===== config.mk =====
export PLATFORM = ihp-sg13g2
export DESIGN_NAME = memref_bank_hir_flat
export DESIGN_NICKNAME = d
export VERILOG_FILES = /design/src/rtl/memref_bank_hir_if.sv /design/src/rtl/memref_bank_hir.sv /design/src/flat_wrapper.sv
export SDC_FILE = /design/constraint.sdc
export NUM_CORES = 2
export LEC_CHECK = 0
export ABC_AREA = 0
export BUFFER_PORTS_ARGS = -buffer_cell sg13g2_buf_2
export CAP_MARGIN = 25
export CORE_AREA = 17 17 701 704
export DETAILED_ROUTE_END_ITERATION = 16
export DIE_AREA = 0 0 718 721
export GPL_TIMING_DRIVEN = 0
export HOLD_SLACK_MARGIN = 0.08
export PLACE_DENSITY = 0.63
export SYNTH_ARGS = -nofsm -noshare
export SYNTH_HDL_FRONTEND = slang
export SYNTH_SLANG_ARGS = --single-unit

===== constraint.sdc =====
create_clock -name clk -period 1.75 [get_ports clk]
set_input_delay 0.35 -clock clk [delete_from_list [all_inputs] [get_ports clk]]
set_output_delay 0.35 -clock clk [all_outputs]
set_load 0.03 [all_outputs]

===== src/rtl/memref_bank_hir_if.sv =====
// memref_bank_hir_if: kernel read/write ports, host port and status of the HIR memory bank.
interface memref_bank_hir_if #(parameter int WIDTH = 32, parameter int ADDR_W = 6);
  logic [ADDR_W-1:0] r_p0_addr_data;
  logic              r_p0_addr_en;
  logic              r_p0_rd_en;
  logic [WIDTH-1:0]  r_p0_rd_data;
  logic              r_p0_rd_valid;
  logic [ADDR_W-1:0] w_p0_addr_data;
  logic              w_p0_addr_en;
  logic              w_p0_wr_en;
  logic [WIDTH-1:0]  w_p0_wr_data;
  logic              host_sel;
  logic [ADDR_W-1:0] host_addr;
  logic              host_wr_en;
  logic [WIDTH-1:0]  host_wr_data;
  logic [WIDTH-1:0]  host_rd_data;
  logic [31:0]       rd_count;
  logic [31:0]       wr_count;
  logic [2:0]        err;
  modport master (
    output r_p0_addr_data, r_p0_addr_en, r_p0_rd_en, w_p0_addr_data, w_p0_addr_en, w_p0_wr_en,
           w_p0_wr_data, host_sel, host_addr, host_wr_en, host_wr_data,
    input  r_p0_rd_data, r_p0_rd_valid, host_rd_data, rd_count, wr_count, err
  );
  modport slave (
    input  r_p0_addr_data, r_p0_addr_en, r_p0_rd_en, w_p0_addr_data, w_p0_addr_en, w_p0_wr_en,
           w_p0_wr_data, host_sel, host_addr, host_wr_en, host_wr_data,
    output r_p0_rd_data, r_p0_rd_valid, host_rd_data, rd_count, wr_count, err
  );
endinterface


===== src/rtl/memref_bank_hir.sv =====
// memref_bank_hir: synthesizable HIR memory responder with one read port, one write port and a host port.
module memref_bank_hir #(
  parameter int WIDTH  = 32,
  parameter int SIZE   = 64,
  parameter int ADDR_W = 6,
  parameter int RD_LAT = 1
) (
  input logic clk,
  input logic rst,
  memref_bank_hir_if.slave bus
);
  logic [WIDTH-1:0]  mem [SIZE];
  logic              rd_acc, wr_acc, rd_ok, wr_ok, host_ok, m_we;
  logic [ADDR_W-1:0] m_addr;
  logic [WIDTH-1:0]  m_wdata;
  logic [RD_LAT-1:0] v_q, v_d;
  logic [WIDTH-1:0]  d_q [RD_LAT];
  logic [WIDTH-1:0]  d_d [RD_LAT];
  logic [WIDTH-1:0]  host_rd_data_q, host_rd_data_d;
  logic [31:0]       rd_count_q, rd_count_d, wr_count_q, wr_count_d;
  logic [2:0]        err_q, err_d;

  function automatic logic in_range(input logic [ADDR_W-1:0] a);
    return {1'b0, a} < (ADDR_W+1)'(SIZE);
  endfunction

  always_comb begin
    rd_acc  = bus.r_p0_rd_en & ~bus.host_sel;
    wr_acc  = bus.w_p0_wr_en & ~bus.host_sel;
    rd_ok   = in_range(bus.r_p0_addr_data);
    wr_ok   = in_range(bus.w_p0_addr_data);
    host_ok = in_range(bus.host_addr);
    m_we    = bus.host_sel ? bus.host_wr_en & host_ok : wr_acc & wr_ok;
    m_addr  = bus.host_sel ? bus.host_addr : bus.w_p0_addr_data;
    m_wdata = bus.host_sel ? bus.host_wr_data : bus.w_p0_wr_data;
    // stage 0 samples the array at the accepting edge; every stage holds when no data arrives
    v_d[0] = rd_acc;
    d_d[0] = rd_acc ? (rd_ok ? mem[bus.r_p0_addr_data] : '0) : d_q[0];
    for (int i = 1; i < RD_LAT; i++) begin
      v_d[i] = v_q[i-1];
      d_d[i] = v_q[i-1] ? d_q[i-1] : d_q[i];
    end
    host_rd_data_d = bus.host_sel ? (host_ok ? mem[bus.host_addr] : '0) : host_rd_data_q;
    rd_count_d = rd_count_q + 32'(rd_acc && rd_count_q != '1);
    wr_count_d = wr_count_q + 32'(wr_acc && wr_count_q != '1);
    err_d = err_q | {bus.host_sel & (bus.r_p0_rd_en | bus.w_p0_wr_en),
                     (rd_acc & ~rd_ok) | (wr_acc & ~wr_ok),
                     (rd_acc & ~bus.r_p0_addr_en) | (wr_acc & ~bus.w_p0_addr_en)};
  end

  always_ff @(posedge clk) begin
    if (m_we) mem[m_addr] <= m_wdata;
  end

  always_ff @(posedge clk or negedge rst) begin
    if (!rst) begin
      v_q            <= '0;
      host_rd_data_q <= '0;
      rd_count_q     <= '0;
      wr_count_q     <= '0;
      err_q          <= '0;
      for (int i = 0; i < RD_LAT; i++) d_q[i] <= '0;
    end else begin
      v_q            <= v_d;
      host_rd_data_q <= host_rd_data_d;
      rd_count_q     <= rd_count_d;
      wr_count_q     <= wr_count_d;
      err_q          <= err_d;
      for (int i = 0; i < RD_LAT; i++) d_q[i] <= d_d[i];
    end
  end

  assign bus.r_p0_rd_data  = d_q[RD_LAT-1];
  assign bus.r_p0_rd_valid = v_q[RD_LAT-1];
  assign bus.host_rd_data  = host_rd_data_q;
  assign bus.rd_count      = rd_count_q;
  assign bus.wr_count      = wr_count_q;
  assign bus.err           = err_q;
endmodule

===== src/flat_wrapper.sv =====
// flat-port wrapper written by rule: the top's interface ports become plain ports
module memref_bank_hir_flat 
#(
  parameter int WIDTH  = 32,
  parameter int SIZE   = 64,
  parameter int ADDR_W = 6,
  parameter int RD_LAT = 1
)
  (clk, rst, bus_r_p0_addr_data, bus_r_p0_addr_en, bus_r_p0_rd_en, bus_w_p0_addr_data, bus_w_p0_addr_en, bus_w_p0_wr_en, bus_w_p0_wr_data, bus_host_sel, bus_host_addr, bus_host_wr_en, bus_host_wr_data, bus_r_p0_rd_data, bus_r_p0_rd_valid, bus_host_rd_data, bus_rd_count, bus_wr_count, bus_err);
  memref_bank_hir_if #(.WIDTH(WIDTH), .ADDR_W(ADDR_W)) bus_i ();
  input logic clk;
  input logic rst;
  input wire logic [$bits(bus_i.r_p0_addr_data)-1:0] bus_r_p0_addr_data;
  input wire logic [$bits(bus_i.r_p0_addr_en)-1:0] bus_r_p0_addr_en;
  input wire logic [$bits(bus_i.r_p0_rd_en)-1:0] bus_r_p0_rd_en;
  input wire logic [$bits(bus_i.w_p0_addr_data)-1:0] bus_w_p0_addr_data;
  input wire logic [$bits(bus_i.w_p0_addr_en)-1:0] bus_w_p0_addr_en;
  input wire logic [$bits(bus_i.w_p0_wr_en)-1:0] bus_w_p0_wr_en;
  input wire logic [$bits(bus_i.w_p0_wr_data)-1:0] bus_w_p0_wr_data;
  input wire logic [$bits(bus_i.host_sel)-1:0] bus_host_sel;
  input wire logic [$bits(bus_i.host_addr)-1:0] bus_host_addr;
  input wire logic [$bits(bus_i.host_wr_en)-1:0] bus_host_wr_en;
  input wire logic [$bits(bus_i.host_wr_data)-1:0] bus_host_wr_data;
  output wire logic [$bits(bus_i.r_p0_rd_data)-1:0] bus_r_p0_rd_data;
  output wire logic [$bits(bus_i.r_p0_rd_valid)-1:0] bus_r_p0_rd_valid;
  output wire logic [$bits(bus_i.host_rd_data)-1:0] bus_host_rd_data;
  output wire logic [$bits(bus_i.rd_count)-1:0] bus_rd_count;
  output wire logic [$bits(bus_i.wr_count)-1:0] bus_wr_count;
  output wire logic [$bits(bus_i.err)-1:0] bus_err;
  assign bus_i.r_p0_addr_data = bus_r_p0_addr_data;
  assign bus_i.r_p0_addr_en = bus_r_p0_addr_en;
  assign bus_i.r_p0_rd_en = bus_r_p0_rd_en;
  assign bus_i.w_p0_addr_data = bus_w_p0_addr_data;
  assign bus_i.w_p0_addr_en = bus_w_p0_addr_en;
  assign bus_i.w_p0_wr_en = bus_w_p0_wr_en;
  assign bus_i.w_p0_wr_data = bus_w_p0_wr_data;
  assign bus_i.host_sel = bus_host_sel;
  assign bus_i.host_addr = bus_host_addr;
  assign bus_i.host_wr_en = bus_host_wr_en;
  assign bus_i.host_wr_data = bus_host_wr_data;
  assign bus_r_p0_rd_data = bus_i.r_p0_rd_data;
  assign bus_r_p0_rd_valid = bus_i.r_p0_rd_valid;
  assign bus_host_rd_data = bus_i.host_rd_data;
  assign bus_rd_count = bus_i.rd_count;
  assign bus_wr_count = bus_i.wr_count;
  assign bus_err = bus_i.err;
  memref_bank_hir #(.WIDTH(WIDTH), .SIZE(SIZE), .ADDR_W(ADDR_W), .RD_LAT(RD_LAT)) u_core (.clk(clk), .rst(rst), .bus(bus_i));
endmodule

==> summary.md <==
| Metric | Value |
|---|---|
| Status | `complete, but fails checks` |
| Failing checks | `fanout limit, setup timing` |
| RePlAce Congestion | `0.839` |
| LEAKAGE | `14700 nW` |
| Rel. slew slack | `67.7%` |
| Cell area after synthesis | `210000 sq um` |
| Drt first pass iters | `12` |
| Vias per cell | `8.42` |
| Largest net degree at the start of global routing | `17` |
| Initial Util | `44.8%` |
| Total power | `0.157 W` |
| Worst R2R Setup Slack | `-20 ps` |
| CTS clock-pin slew for the worst setup and hold paths | `30 ps` |
| Element type at the critical path end | `register` |
| Sequential fraction of the synthesis area | `50.9%` |
| Fillers | `23500` |
| Synth Register Bits | `2179` |
| I/O Pins | `222` |
| Yosys warns | `1` |
| Max-slew violation count | `0` |
| Hold_ws | `273 ps` |
| Total track usage | `25.5%` |
| Crit path launch type | `primary input` |
| Crit Path Max Fanout | `8` |
| Fin worst setup slack | `-363 ps` |
| Worst Tran Pin Value | `809 ps` |
| Reg area | `107000 sq um` |
| Synth Flop Type | `dfrbpq_1` |
| Final Cycle Share | `121%` |
| Average wire per standard cell | `76.0 um` |
| Hold Path Class | `in2reg` |
| Finished Core Util | `56.8%` |
| Core Rows | `181` |
| Critical Path AT | `2490 ps` |
| Initial antenna violation count | `11` |
| Final Hold Viols | `0` |
| Critical path class | `in2reg` |
| Fmax | `473 MHz` |
| Die height | `721 um` |
| Worst skew pair latency | `500 ps` |
| Share of cells above drive strength 1 | `16.1%` |
| Most frequent cells in the layout | `dfrbpq_1 (2179), o21ai_1 (2084), tiehi (2048)` |
| P&R area growth vs syn | `26.8%` |
| Power per cell area | `589 nW/um^2` |
| Max-fanout violation count | `3` |
| DR iter-0 viols | `22300` |
| Root Driver | `buf_16` |
| Top cell by count, worst path | `buf_2` |
| Max incr delay on CP | `430 ps` |
| Post-DP HPWL | `900000 um` |
| Core Area | `468000 sq um` |
| First-pass GRT wire length | `1320000 um` |
| Detail Route Antenna Nets | `0` |
| Vias in the first global route | `102000` |
| RSZ-0062 raised after global routing | `true` |
| Worst slack, placed | `-4330 ps` |
| DR DRC count | `0` |
| CTS Sinks | `2179` |
| Routed WL | `1080000 um` |
| Yosys cell types | `38` |
| Cell family with most CP delay | `buffers and inverters` |
| Crit path cell chain | `buf_2 -> buf_8 -> buf_2 -> buf_2 -> nand2_1 -> buf_1 -> buf_1 -> nor2_1 -> nor3_1 -> o21ai_1 -> nand2b_1` |
| CTS tree | `built` |
| Total grt overflow | `0` |
| H-tree Lvls | `6` |
| Area of the multi-input gates | `91800 sq um` |
| Tap cell count | `0` |
| Die X | `718 um` |
| Die ar. | `518000 sq um` |
| CTS Buffer Depth | `4` |
| Crit path buffers/inverters | `6` |
| VDD IR max | `32.1 mV` |
| Slowest CP cell | `buf_1` |
| Setup-failing EPs final | `1863` |
| Most common cell after layout, fill and taps aside | `dfrbpq_1` |
| Syn Inst Count | `10200` |
| Max-capacitance violation count | `0` |
| Min Tclk post-route | `2110 ps` |
| Nets | `14200` |
| Syn avg cell area | `20.5 sq um` |
| TritonCTS Buffers | `354` |
| Worst EP required | `2120 ps` |
| Buffers on Ports | `206` |
| Worst Skew | `24.5 ps` |
| Vias | `119000` |
[Yosys cell counts (all sizes together) (22+ instances only)]
library cell	n	area share (%)
a21oi	315	1.4
a221oi	57	0.39
a22oi	101	0.52
and2	84	0.36
buf	1188	5.3
dfrbpq	2179	51
inv	43	0.11
mux2	225	1.9
mux4	1056	19
nand2	2030	7.0
nand2b	141	0.61
nand3	85	0.37
nand4	48	0.25
nor2	358	1.2
nor2b	46	0.20
nor3	51	0.22
nor4	31	0.18
o21ai	2084	9.0
or2	22	0.095
xnor2	42	0.29
[state kept, by name, indices dropped and copies added, names as in the netlist]
| signal | count |
|---|---|
| u_core.bus.r_p0_rd_data | 32 |
| u_core.bus.wr_count | 32 |
| u_core.bus.rd_count | 32 |
| u_core.mem | 2048 |
| u_core.bus.host_rd_data | 32 |
| u_core.bus.err | 2 |
| u_core.bus.r_p0_rd_valid | 1 |
[final timing paths]
check | start | end | depth (start not counted)
setup / recovery | bus_r_p0_addr_data[5] | u_core.bus.r_p0_rd_data[10] | 11
hold / removal | bus_w_p0_wr_data[24] | u_core.mem[1][24] | 4
setup reg to reg | u_core.mem[57][5] | u_core.bus.host_rd_data[5] | 5
hold reg to reg | u_core.bus.err[2] | u_core.bus.err[2] | 1
max in group asynchronous | rst | u_core.bus.host_rd_data[27] | 5
min in group asynchronous | rst | u_core.bus.wr_count[4] | 2
[report_power, final]
part	total (W)	internal (W)	switching (W)
Combinational	0.0229	0.00953	0.0134
Clock	0.0508	0.0333	0.0175
Sequential	0.0828	0.0776	0.00522
Total	0.157	0.120	0.0361
[final cells by class]
| class | count | area share, % |
|---|---|---|
| Multi-Input combinational cell | 6824 | 34.5 |
| Clock inverter | 2 | 0.00615 |
| Tie cell | 2049 | 5.60 |
| Antenna cell | 15 | 0.0307 |
| Timing Repair Buffer | 1492 | 7.04 |
| Clock buffer | 401 | 6.85 |
| Sequential cell | 2179 | 40.2 |
| Buffer | 1176 | 5.66 |
| Inverter | 43 | 0.0908 |
[routing by layer]
layer	up-vias	global-route usage, %	wire [um]
Metal1	45500	-	-
Metal2	56300	46.9	354000
Metal3	13900	40.4	443000
Metal4	3766	12.7	216000
Metal5	-	3.44	65500
[worst min-delay path: cells and delay by family]
family | cells | cell delay, ps
compound gates | 2 | 170
buf+inv | 2 | 170
[cell families after synthesis]
family          after synthesis  synth area share (%)
mux                        1281                  21.2
xor+xnor                     57                 0.395
simple gates               2926                  10.8
compound gates             2560                  11.3
other cells                   2               0.00693
flops                      2179                  50.9
buf+inv                    1231                  5.42
[repair_timing]
item	in CTS	in global routing
hold buffers	47	1
setup buffers	103	19
gates resized for setup	1535	193
pin swaps	56	33
endpoints found under the hold margin	55	1
endpoints found under the setup margin	2119	1665
[metrics by stage]
step / setup TNS [ps] / area [sq um] / cells
2_1_floorplan: 0 / 224000 / 12300
5_1_grt: -293 / 266000 / 14200
4_1_cts: -185 / 265000 / 14200
3_5_place_dp: -2905080 / 236000 / 13600
3_3_place_gp: -1336190 / 226000 / 12500
6_report: -229100 / 266000 / 14200
No activity file was read; power rests on OpenSTA's default activity.
